### src/rtl/pwm_deadtime_inserter_if.sv
// Control and gate-drive bundle between the PWM source and the dead-time inserter.
interface pwm_deadtime_inserter_if #(
    parameter int DT_WIDTH = 8
);
    logic                enable;
    logic                pwm_in;
    logic [DT_WIDTH-1:0] dead_time;
    logic                fault;
    logic                fault_clr;
    logic                pwm_hi;
    logic                pwm_lo;
    logic                in_deadband;
    logic                fault_latched;

    modport master (
        output enable, pwm_in, dead_time, fault, fault_clr,
        input  pwm_hi, pwm_lo, in_deadband, fault_latched
    );

    modport slave (
        input  enable, pwm_in, dead_time, fault, fault_clr,
        output pwm_hi, pwm_lo, in_deadband, fault_latched
    );
endinterface

### src/rtl/pwm_deadtime_inserter.sv
// Turns a single-ended PWM into a complementary gate pair with a programmable
// dead band on every edge and a sticky fault shutdown.
module pwm_deadtime_inserter #(
    parameter int DT_WIDTH = 8
) (
    input  logic                      clk,
    input  logic                      rst_n,
    pwm_deadtime_inserter_if.slave    bus
);
    typedef enum logic [2:0] {
        IDLE       = 3'd0,
        DEAD_TO_HI = 3'd1,
        HI_ON      = 3'd2,
        DEAD_TO_LO = 3'd3,
        LO_ON      = 3'd4,
        FAULT      = 3'd5
    } state_t;

    state_t              state_q, state_d;
    logic [DT_WIDTH-1:0] cnt_q, cnt_d;
    logic [DT_WIDTH-1:0] dt_q, dt_d;
    logic                pwm_hi_q, pwm_hi_d;
    logic                pwm_lo_q, pwm_lo_d;
    logic                in_deadband_q, in_deadband_d;
    logic                fault_latched_q, fault_latched_d;
    logic                band_done;
    logic                band_entry;
    logic                dead_next;

    // dt_q is always >= 1 once a band is entered, so dt_q-1 never underflows there
    assign band_done = (cnt_q == (dt_q - DT_WIDTH'(1)));

    always_ff @(posedge clk or negedge rst_n) begin
        if (!rst_n) begin
            state_q         <= IDLE;
            cnt_q           <= '0;
            dt_q            <= '0;
            pwm_hi_q        <= 1'b0;
            pwm_lo_q        <= 1'b0;
            in_deadband_q   <= 1'b0;
            fault_latched_q <= 1'b0;
        end else begin
            state_q         <= state_d;
            cnt_q           <= cnt_d;
            dt_q            <= dt_d;
            pwm_hi_q        <= pwm_hi_d;
            pwm_lo_q        <= pwm_lo_d;
            in_deadband_q   <= in_deadband_d;
            fault_latched_q <= fault_latched_d;
        end
    end

    always_comb begin
        state_d = state_q;
        if (bus.fault) begin
            state_d = FAULT;
        end else if (state_q == FAULT) begin
            if (bus.fault_clr) state_d = IDLE;
        end else if (!bus.enable) begin
            state_d = IDLE;
        end else begin
            case (state_q)
                IDLE:       state_d = bus.pwm_in ? DEAD_TO_HI : DEAD_TO_LO;
                // A reversal inside a band hands straight back to the gate that was on.
                DEAD_TO_HI: begin
                    if (!bus.pwm_in)    state_d = LO_ON;
                    else if (band_done) state_d = HI_ON;
                end
                HI_ON:      if (!bus.pwm_in) state_d = DEAD_TO_LO;
                DEAD_TO_LO: begin
                    if (bus.pwm_in)     state_d = HI_ON;
                    else if (band_done) state_d = LO_ON;
                end
                LO_ON:      if (bus.pwm_in) state_d = DEAD_TO_HI;
                default:    state_d = IDLE;
            endcase
        end
    end

    always_comb begin
        dead_next  = (state_d == DEAD_TO_HI) || (state_d == DEAD_TO_LO);
        band_entry = dead_next && (state_d != state_q);
        dt_d       = dt_q;
        cnt_d      = '0;
        if (band_entry) begin
            dt_d = (bus.dead_time == '0) ? DT_WIDTH'(1) : bus.dead_time;
        end else if (dead_next) begin
            cnt_d = (cnt_q == '1) ? cnt_q : cnt_q + DT_WIDTH'(1);
        end
    end

    always_comb begin
        pwm_hi_d        = (state_d == HI_ON);
        pwm_lo_d        = (state_d == LO_ON);
        in_deadband_d   = (state_d == DEAD_TO_HI) || (state_d == DEAD_TO_LO);
        fault_latched_d = (state_d == FAULT);
    end

    assign bus.pwm_hi        = pwm_hi_q;
    assign bus.pwm_lo        = pwm_lo_q;
    assign bus.in_deadband   = in_deadband_q;
    assign bus.fault_latched = fault_latched_q;
endmodule

### src/flat_wrapper.sv
// flat-port wrapper written by rule: the top's interface ports become plain ports
module pwm_deadtime_inserter_flat 
#(
    parameter int DT_WIDTH = 8
)
  (clk, rst_n, bus_enable, bus_pwm_in, bus_dead_time, bus_fault, bus_fault_clr, bus_pwm_hi, bus_pwm_lo, bus_in_deadband, bus_fault_latched);
  pwm_deadtime_inserter_if #(.DT_WIDTH(DT_WIDTH)) bus_i ();
  input  logic clk;
  input  logic rst_n;
  input wire logic [$bits(bus_i.enable)-1:0] bus_enable;
  input wire logic [$bits(bus_i.pwm_in)-1:0] bus_pwm_in;
  input wire logic [$bits(bus_i.dead_time)-1:0] bus_dead_time;
  input wire logic [$bits(bus_i.fault)-1:0] bus_fault;
  input wire logic [$bits(bus_i.fault_clr)-1:0] bus_fault_clr;
  output wire logic [$bits(bus_i.pwm_hi)-1:0] bus_pwm_hi;
  output wire logic [$bits(bus_i.pwm_lo)-1:0] bus_pwm_lo;
  output wire logic [$bits(bus_i.in_deadband)-1:0] bus_in_deadband;
  output wire logic [$bits(bus_i.fault_latched)-1:0] bus_fault_latched;
  assign bus_i.enable = bus_enable;
  assign bus_i.pwm_in = bus_pwm_in;
  assign bus_i.dead_time = bus_dead_time;
  assign bus_i.fault = bus_fault;
  assign bus_i.fault_clr = bus_fault_clr;
  assign bus_pwm_hi = bus_i.pwm_hi;
  assign bus_pwm_lo = bus_i.pwm_lo;
  assign bus_in_deadband = bus_i.in_deadband;
  assign bus_fault_latched = bus_i.fault_latched;
  pwm_deadtime_inserter #(.DT_WIDTH(DT_WIDTH)) u_core (.clk(clk), .rst_n(rst_n), .bus(bus_i));
endmodule
### config.mk
export PLATFORM = asap7
export DESIGN_NAME = pwm_deadtime_inserter_flat
export DESIGN_NICKNAME = d
export VERILOG_FILES = /design/src/rtl/pwm_deadtime_inserter_if.sv /design/src/rtl/pwm_deadtime_inserter.sv /design/src/flat_wrapper.sv
export SDC_FILE = /design/constraint.sdc
export NUM_CORES = 1
export LEC_CHECK = 0
export BUFFER_PORTS_ARGS = -buffer_cell BUFx2_ASAP7_75t_R
export CAP_MARGIN = 20
export CORE_ASPECT_RATIO = 1.25
export CORE_MARGIN = 2
export CORE_UTILIZATION = 40
export CORNER = BC
export CTS_CLUSTER_DIAMETER = 30
export CTS_CLUSTER_SIZE = 12
export DETAILED_ROUTE_END_ITERATION = 7
export PLACE_DENSITY = 0.64
export SYNTH_ARGS = -nofsm -noshare
export SYNTH_HDL_FRONTEND = slang
export SYNTH_SLANG_ARGS = --single-unit
### constraint.sdc
# times in ps, capacitances in fF
create_clock -name clk -period 294 [get_ports clk]
set_input_delay 14.7 -clock clk [delete_from_list [all_inputs] [get_ports clk]]
set_output_delay 14.7 -clock clk [all_outputs]
set_load 3 [all_outputs]
# Word-level counts from Yosys, hierarchy flattened
# Cells that the tools add are included.
[op_classes]
n_addsub = 2
eq_ne = 14
n_mux = 16
reduce_logical = 4
[op_table]
columns = ["operator", "n"]
rows = [
  ["$mux W8", 4],
  ["$mux W3", 10],
  ["$pmux W3 S5", 1],
  ["$eq A3 B2 Y1 const B", 4],
  ["$eq A3 B3 Y1 const B", 4],
  ["$add A8 B1 Y8 const B", 1],
  ["$eq A8 B8 Y1", 1],
  ["$eq A8 B8 Y1 const B", 1],
  ["$logic_not A8 Y1", 1],
  ["$sub A8 B1 Y8 const B", 1],
  ["$eq A3 B1 Y1 const B", 2],
  ["$logic_not A3 Y1", 1],
  ["$ne A3 B3 Y1", 1],
  ["$ne A3 B3 Y1 const B", 1],
  ["$mux W2", 1],
  ["$logic_and A1 B1 Y1", 1],
  ["$logic_or A1 B1 Y1", 1],
]
[word_totals]
ff_bits = 23
in_bits = 14
out_inout_bits = 4
elab_cells = 43

# Logic depth before layout (Yosys ltp)
# Gate-level depths: netlist of the first run.
[depth]
depth_word = 12
ltp_mapped = 11
mapped_depth_nobuf = 9

# Worst setup path before layout of the first run
# No wires, ideal clock.
[synth_timing]
path_type = "flip-flop to flip-flop"
startpoint = "register u_core.dt_q[2]"
endpoint = "register u_core.dt_q[1]"
setup_ps = 14.7
arrival_time_ps = 254.2
required_time_ps = 279.3
setup_slack_ps = 25.1
path_stages_with_launch = 11
n_path_buf = 2
path_cell_list = "DFFASRHQNx1 AND5x2 AND5x1 NOR3x1 OR4x1 BUFx6f OA21x2 OAI21x1 BUFx3 AND3x1 AO21x2"
[synth_between]
elab_chain_len = 11
[synth_lines]
columns = ["element", "line", "text"]
rows = [
  ["from (decl)", "pwm_deadtime_inserter.sv:21", "logic [DT_WIDTH-1:0] dt_q, dt_d;"],
  ["from (signal assigned)", "pwm_deadtime_inserter.sv:45", "dt_q <= dt_d;"],
  ["$sub A8 B1 Y8 (*)", "pwm_deadtime_inserter.sv:31", "assign band_done = (cnt_q == (dt_q - DT_WIDTH'(1)));"],
  ["$eq A8 B8 Y1 (*)", "pwm_deadtime_inserter.sv:31", ""],
  ["$mux W3, on equally long branches", "pwm_deadtime_inserter.sv:72, pwm_deadtime_inserter.sv:67", ""],
  ["$mux W3, on equally long branches", "pwm_deadtime_inserter.sv:71, pwm_deadtime_inserter.sv:66", ""],
  ["$pmux W3 S5 (*)", "pwm_deadtime_inserter.sv:62", "case (state_q)"],
  ["$mux W3 (*)", "pwm_deadtime_inserter.sv:59", "end else if (!bus.enable) begin"],
  ["$mux W3 (*)", "pwm_deadtime_inserter.sv:57", "end else if (state_q == FAULT) begin"],
  ["$mux W3 (*)", "pwm_deadtime_inserter.sv:55", "if (bus.fault) begin"],
  ["$eq A3 B1 Y1 / $eq A3 B2 Y1 (equally long branches)", "pwm_deadtime_inserter.sv:81", "dead_next = (state_d == DEAD_TO_HI) || (state_d == DEAD_TO_LO);"],
  ["$logic_or A1 B1 Y1", "pwm_deadtime_inserter.sv:81", ""],
  ["$logic_and A1 B1 Y1 (*)", "pwm_deadtime_inserter.sv:82", "band_entry = dead_next && (state_d != state_q);"],
]
# Mark *: on every way between the ends. The rest lies on a longest branch, timed or not.
# A chain may end at the register's enable or synchronous reset.

# Worst setup path in the final report of the first run
[layout_timing]
startpoint = "register u_core.dt_q[2]"
endpoint = "register u_core.dt_q[3]"
[layout_between]
elab_chain_len = 11
[layout_lines]
columns = ["element", "line", "text"]
rows = [
  ["$sub A8 B1 Y8 (*)", "pwm_deadtime_inserter.sv:31", ""],
  ["$eq A8 B8 Y1 (*)", "pwm_deadtime_inserter.sv:31", ""],
  ["$mux W3, on equally long branches", "pwm_deadtime_inserter.sv:72, pwm_deadtime_inserter.sv:67", ""],
  ["$mux W3, on equally long branches", "pwm_deadtime_inserter.sv:71, pwm_deadtime_inserter.sv:66", ""],
  ["$pmux W3 S5 (*)", "pwm_deadtime_inserter.sv:62", ""],
  ["$mux W3 (*)", "pwm_deadtime_inserter.sv:59", ""],
  ["$mux W3 (*)", "pwm_deadtime_inserter.sv:57", ""],
  ["$mux W3 (*)", "pwm_deadtime_inserter.sv:55", ""],
  ["via u_core.state_d[2]", "pwm_deadtime_inserter.sv:19", "state_t state_q, state_d;"],
  ["$eq A3 B1 Y1 / $eq A3 B2 Y1 (equally long branches)", "pwm_deadtime_inserter.sv:81", ""],
  ["$logic_or A1 B1 Y1 (*)", "pwm_deadtime_inserter.sv:81", ""],
  ["via u_core.dead_next", "pwm_deadtime_inserter.sv:28", "logic dead_next;"],
  ["$logic_and A1 B1 Y1 (*)", "pwm_deadtime_inserter.sv:82", ""],
]
# The timed path passes the listed nets; every way through them passes the cells marked *.

==> metrics.md, run 1 <==
| Metric | Value |
|---|---|
| Outcome | `finished clean` |
| Max H-tree Level | `1` |
| Power share of the clock group | `12.2%` |
| IO Port Bufs | `17` |
| DRT Wirelength | `426 um` |
| Core area | `53.8 um2` |
| Required @ worst endpoint | `318 ps` |
| DIE AREA | `133 um2` |
| Post-synthesis instance total | `158` |
| PnR worst setup slack | `8.64 ps` |
| Net Sw Power | `0.174 mW` |
| Final Hold Viols | `0` |
| VDD IR max | `2700 uV` |
| #FFs+latches synth | `23` |
| Fill count | `285` |
| CP startpoint kind | `flip-flop` |
| Post-layout min period | `285 ps` |
| Post-Syn Area | `22.5 um2` |
| Wire per inst | `1.57 um` |
| Worst setup EP type | `flip-flop` |
| FP Rows | `30` |
| Starting Density | `41.9%` |
| CTS tree | `built` |
| Slew headroom | `75.8%` |
| Leak pwr | `13.6 nW` |
| IO Pins | `18` |
| Longest Clk Path Bufs | `2` |
| Die span in x | `10.7 um` |
| Later-pin clock latency in the skew report | `36 ps` |
| ANT cells | `0` |
| Seq pwr share | `34.2%` |
| Syn avg cell area | `0.143 um2` |
| CTS Sinks | `23` |
| M4 Track Usage GR | `1.48%` |
| Largest net degree at the start of global routing | `24` |
| Final number of setup-violating endpoints | `0` |
| Min-delay worst type | `input pin to flip-flop` |
| Routed via count | `1533` |
| Slew Limit Fails | `0` |
| Hold-fix buffers at CTS | `11` |
| GRT M2 Usage | `7.48%` |
| Kind of critical path | `flip-flop to flip-flop` |
| CP cell instances | `AND5x2 > AND5x1 > NOR3x1 > OR4x1 > OAI21x1 > OR3x4 > INVx8 > NAND2x2 > AO21x2` |
| Tot Pwr | `0.447 mW` |
| Sw Ratio | `39.0%` |
| Layout area overhead | `21.9%` |
| Register area share after synthesis | `38.7%` |
| Power density cells | `16300 nW/um2` |
| Drt pass-1 iters | `4` |
| Vias per inst | `5.64` |
| GRT Total Usage | `4.04%` |
| Setup slack at placement | `15.1 ps` |
| Clock root buffer master | `BUFx2` |
| Crit-path max cell delay | `58 ps` |
| Post_cts resized | `0` |
| Commonest non-fill, non-tap cell in the layout | `BUFx2` |
| DR iter-0 viols | `52` |
| RD Place Congestion | `0.564` |
| Max_cap viols | `0` |
| M3 usage | `9.19%` |
| Slowest stage cell, crit path | `DFFASRHQNx1` |
| Commonest cells after routing, fill and taps aside | `BUFx2, INVx1, DFFASRHQNx1, TIEHIx1` |
| Postcts setup bufs | `0` |
| Worst Max-Slew Pin Slew | `77.3 ps` |
| First-pass GRT wire length | `685 um` |
| DRC | `0` |
| Setup TNS | `0 ps` |
| RSZ-0062 raised after global routing | `no` |
| CTS Buf Count | `3` |
| Max frequency | `3500 MHz` |
| GRT overflow | `0` |
| Hold WS | `2.51 ps` |
| Number of global-route vias before repair | `1469` |
| Final period utilization | `97.1%` |
| Die Ht | `12.4 um` |
| Final net count | `227` |
| Max FO, Critical Path | `10` |
| Library cells used by synthesis | `39` |
| Post-route ant nets | `0` |
| HPWL after DPL | `342 um` |
| Internal power | `0.272 mW` |
| Worst EP arrival | `310 ps` |
| GR peak layer | `M3` |
| Synth warn | `1` |
| Clock-pin slew on the worst setup and hold paths | `29 ps` |
| Share of cells above drive strength 1 | `43.9%` |
| Comb power frac | `53.6%` |
| Clock Skews | `3.21 ps` |
## final cells by class
| type | instances | area, um2 | share of cell area [%] |
|---|---|---|---|
| multi-input combinational | 103 | 11.9 | 43.3 |
| sequential | 23 | 8.72 | 31.7 |
| timing repair buffer | 35 | 2.65 | 9.66 |
| tap | 60 | 1.75 | 6.37 |
| inverter | 24 | 1.15 | 4.19 |
| tie | 23 | 1.01 | 3.66 |
| clock buffer | 4 | 0.292 | 1.06 |
## cells by family after synthesis
kind of cell    after synthesis  synth area share, %
compound gates               36                 19.1
xor+xnor                     13                 9.26
buf+inv                      31                 8.28
flops                        23                 38.7
other cells                   1                0.194
simple gates                 54                 24.5
## flip-flops by register name, indices dropped and copies added (netlist names)
signal,count
u_core.bus.pwm_lo,1
u_core.state_q,3
u_core.bus.pwm_hi,1
u_core.bus.fault_latched,1
u_core.dt_q,8
u_core.bus.in_deadband,1
u_core.cnt_q,8
## per-layer routing
metal / up-vias / part of all wire (%) / routed length [um]
M4: 13 / 8.2 / 35
M1: 621 / - / -
M7: - / 0 / 0
M5: 0 / 2.8 / 12
M6: 0 / 0 / 0
M2: 829 / 34 / 144
M3: 70 / 55 / 235
## power by group through the flow
| stage | Combinational (mW) | Sequential (mW) | Clock, mW |
|---|---|---|---|
| finish | 0.239 | 0.153 | 0.0546 |
| global route | 0.249 | 0.156 | 0.0591 |
| CTS | 0.239 | 0.153 | 0.0555 |
| detailed placement | 0.235 | 0.156 | 0 |
| global placement | 0.234 | 0.155 | 0 |
| floorplan | 0.212 | 0.151 | 0 |
## critical path: cells and delay by family (launching register included)
kind	cells	cell delay, ps
simple gates	6	167
flops	1	58
compound gates	2	37
buf+inv	1	8
## cell usage after synthesis, drive strengths merged
| cell type | n | share of area [%] |
|---|---|---|
| AOI21 | 1 | 0.52 |
| AOI211 | 1 | 0.78 |
| OA22 | 1 | 0.65 |
| XNOR2 | 6 | 4.3 |
| OA21 | 10 | 4.5 |
| TIEHI | 1 | 0.19 |
| AND4 | 2 | 0.97 |
| AOI22 | 2 | 1.3 |
| BUF | 7 | 3.2 |
| OR5 | 2 | 1.0 |
| DFFASRHQN | 23 | 39 |
| OR2 | 5 | 1.9 |
| NOR3 | 1 | 0.71 |
| OA211 | 4 | 2.1 |
| NAND3 | 1 | 0.71 |
| OAI21 | 3 | 1.6 |
| OR3 | 4 | 1.7 |
| AO21 | 11 | 4.7 |
| AOI221 | 1 | 0.91 |
| AND3 | 10 | 3.9 |
| OR4 | 6 | 2.8 |
| AND2 | 4 | 1.6 |
| NAND2 | 9 | 3.8 |
| NOR2 | 7 | 3.0 |
| AND5 | 3 | 2.3 |
| XOR2 | 7 | 5.0 |
| INV | 24 | 5.1 |
| AO31 | 2 | 2.1 |
## path summary, 6_finish.rpt
kind | startpoint | end | slack (ps) | cells past startpoint
worst max-delay path | u_core.dt_q[2] | u_core.dt_q[3] | 9 | 9
worst min-delay path | bus_pwm_in | u_core.state_q[2] | 3 | 3
worst max register to register | u_core.dt_q[2] | u_core.dt_q[3] | 9 | 9
worst min register to register | u_core.dt_q[0] | u_core.dt_q[0] | 57 | 2
max in group asynchronous | rst_n | u_core.bus.fault_latched | 269 | 3
min in group asynchronous | rst_n | u_core.cnt_q[2] | 7 | 3
## metrics by stage
stage          std cells  util, %  instance area, um2
2_1_floorplan        180        -                23.5
3_3_place_gp         257     49.0                26.4
3_5_place_dp         257     49.0                26.4
4_1_cts              272     51.1                27.5
5_1_grt              272     51.1                27.5
6_report             272     51.1                27.5
Note: power is estimated with default switching activity, not from simulation.
==> run 2, diff against run 1 <==
==> constraint.sdc (replaced) <==
# times in ps, capacitances in fF
create_clock -name clk -period 294 [get_ports clk]
set_input_delay 29.4 -clock clk [delete_from_list [all_inputs] [get_ports clk]]
set_output_delay 29.4 -clock clk [all_outputs]
set_load 3 [all_outputs]
==> metrics.md, run 2 (synthesized netlist as in run 1, its figures left out) <==
| Metric | Value |
|---|---|
| Kind of critical path | `flip-flop to flip-flop` |
| Worst Max-Slew Pin Slew | `77.1 ps` |
| RD Place Congestion | `0.564` |
| Max_cap viols | `0` |
| CTS tree | `built` |
| Number of global-route vias before repair | `1426` |
| Vias per inst | `5.73` |
| Final period utilization | `97.2%` |
| Outcome | `finished clean` |
| Clock root buffer master | `BUFx2` |
| Longest Clk Path Bufs | `2` |
| Clock Skews | `3.25 ps` |
| IO Port Bufs | `17` |
| DRT Wirelength | `416 um` |
| IO Pins | `18` |
| Commonest cells after routing, fill and taps aside | `INVx1, DFFASRHQNx1, TIEHIx1, BUFx2` |
| DP Cell Count | `257` |
| CP startpoint kind | `flip-flop` |
| Slowest stage cell, crit path | `DFFASRHQNx1` |
| Non-Filler Instances | `262` |
| Area of the multi-input gates | `11.9 um2` |
| Min-delay worst type | `input pin to flip-flop` |
| Post-layout min period | `286 ps` |
| Largest net degree at the start of global routing | `24` |
| First-pass GRT wire length | `668 um` |
| DR iter-0 viols | `49` |
| PnR worst setup slack | `8.33 ps` |
| GRT Total Usage | `3.96%` |
| CP cell instances | `AND5x2 > AND5x1 > NOR3x1 > OR4x1 > OAI21x1 > OR3x4 > INVx8 > NAND2x2 > AO21x2` |
| Share of cells above drive strength 1 | `41.1%` |
| Routed via count | `1500` |
| Slew Limit Fails | `0` |
| Fill count | `289` |
| Final number of setup-violating endpoints | `0` |
| Max FO, Critical Path | `10` |
| Slew headroom | `75.9%` |
| Core area | `53.8 um2` |
| Worst EP arrival | `310 ps` |
| Layout area overhead | `18.7%` |
| Max frequency | `3500 MHz` |
| Final net count | `217` |
| Top Registers | `u_core.cnt_q x8, u_core.dt_q x8, u_core.state_q x3` |
| Wire per inst | `1.59 um` |
| CTS Buf Count | `3` |
| Required @ worst endpoint | `318 ps` |
| RSZ-0062 raised after global routing | `no` |
| Die span in x | `10.7 um` |
| Setup TNS | `0 ps` |
| Clock-pin slew on the worst setup and hold paths | `29 ps` |
| VDD IR max | `2690 uV` |
| ANT cells | `0` |
| Worst setup EP type | `flip-flop` |
| Crit-path max cell delay | `58 ps` |
| DRC | `0` |
| Drt pass-1 iters | `4` |
| Final Hold Viols | `0` |
| Post-route ant nets | `0` |
| GRT overflow | `0` |
| HPWL after DPL | `342 um` |
| Setup slack at placement | `15.1 ps` |
| Reg area | `8.72 um2` |
| Later-pin clock latency in the skew report | `36 ps` |
| CTS Sinks | `23` |
| Max H-tree Level | `1` |
| Postcts setup bufs | `0` |
| Starting Density | `41.9%` |
| Tot Pwr | `0.443 mW` |
| Power density cells | `16600 nW/um2` |
| Die Ht | `12.4 um` |
| Leak pwr | `13.2 nW` |
| DIE AREA | `133 um2` |
| FP Rows | `30` |
-- run 2: cell count changes in the layout (fill, tap and decap cells not counted), sizes merged --
cell,change
BUF,-10
-- run 2: final cells by class --
class,count,area share [%]
repair buffers,25,7.20
flip-flops and latches,23,32.6
multi-input cells,103,44.5
well taps,60,6.54
inverters,24,4.31
clock buffers,4,1.09
tie cells,23,3.76
-- run 2: metal layers --
layer	global-route usage, %	vias up	wire, um
M5	1.32	0	10
M3	8.93	79	229
M7	0	-	0
M1	-	601	-
M4	1.30	9	30
M2	7.53	811	145
M6	0	0	0
-- run 2: worst paths after layout --
kind                            depth (start not counted)  slack [ps]            from                        to
worst max register to register                          9           8  u_core.dt_q[2]            u_core.dt_q[3]
worst max-delay path                                    9           8  u_core.dt_q[2]            u_core.dt_q[3]
worst min-delay path                                    2           5       bus_fault  u_core.bus.fault_latched
worst min register to register                          2          57  u_core.dt_q[0]            u_core.dt_q[0]
min in group asynchronous                               2          10           rst_n           u_core.cnt_q[2]
max in group asynchronous                               2         267           rst_n         u_core.state_q[2]
-- run 2: timing repair --
| action | 4_1_cts | 5_1_grt |
|---|---|---|
| hold buffers | 1 | 0 |
| gates resized for setup | 0 | 0 |
| hold endpoints to repair | 4 | 0 |
-- run 2: critical path, delay by kind of cell, from the launching register on --
| family | cells | cell delay, ps |
|---|---|---|
| and+or+nand+nor | 6 | 167 |
| DFF | 1 | 58 |
| AOI/OAI and AO/OA | 2 | 37 |
| buffers and inverters | 1 | 8 |
-- run 2: power breakdown --
group	switching, mW	internal, mW
sequential	0.0290	0.124
clock	0.0360	0.0183
combinational	0.108	0.128
-- run 2: stage by stage --
| stage | hold slack, ps | utilization [%] | cell area [um2] |
|---|---|---|---|
| floorplan | 12.5 | - | 23.5 |
| global route | 1.67 | 49.7 | 26.7 |
| detailed placement | 41.9 | 49.0 | 26.4 |
| finish | 4.86 | 49.7 | 26.7 |
| global placement | 41.4 | 49.0 | 26.4 |
| CTS | 3.15 | 49.7 | 26.7 |
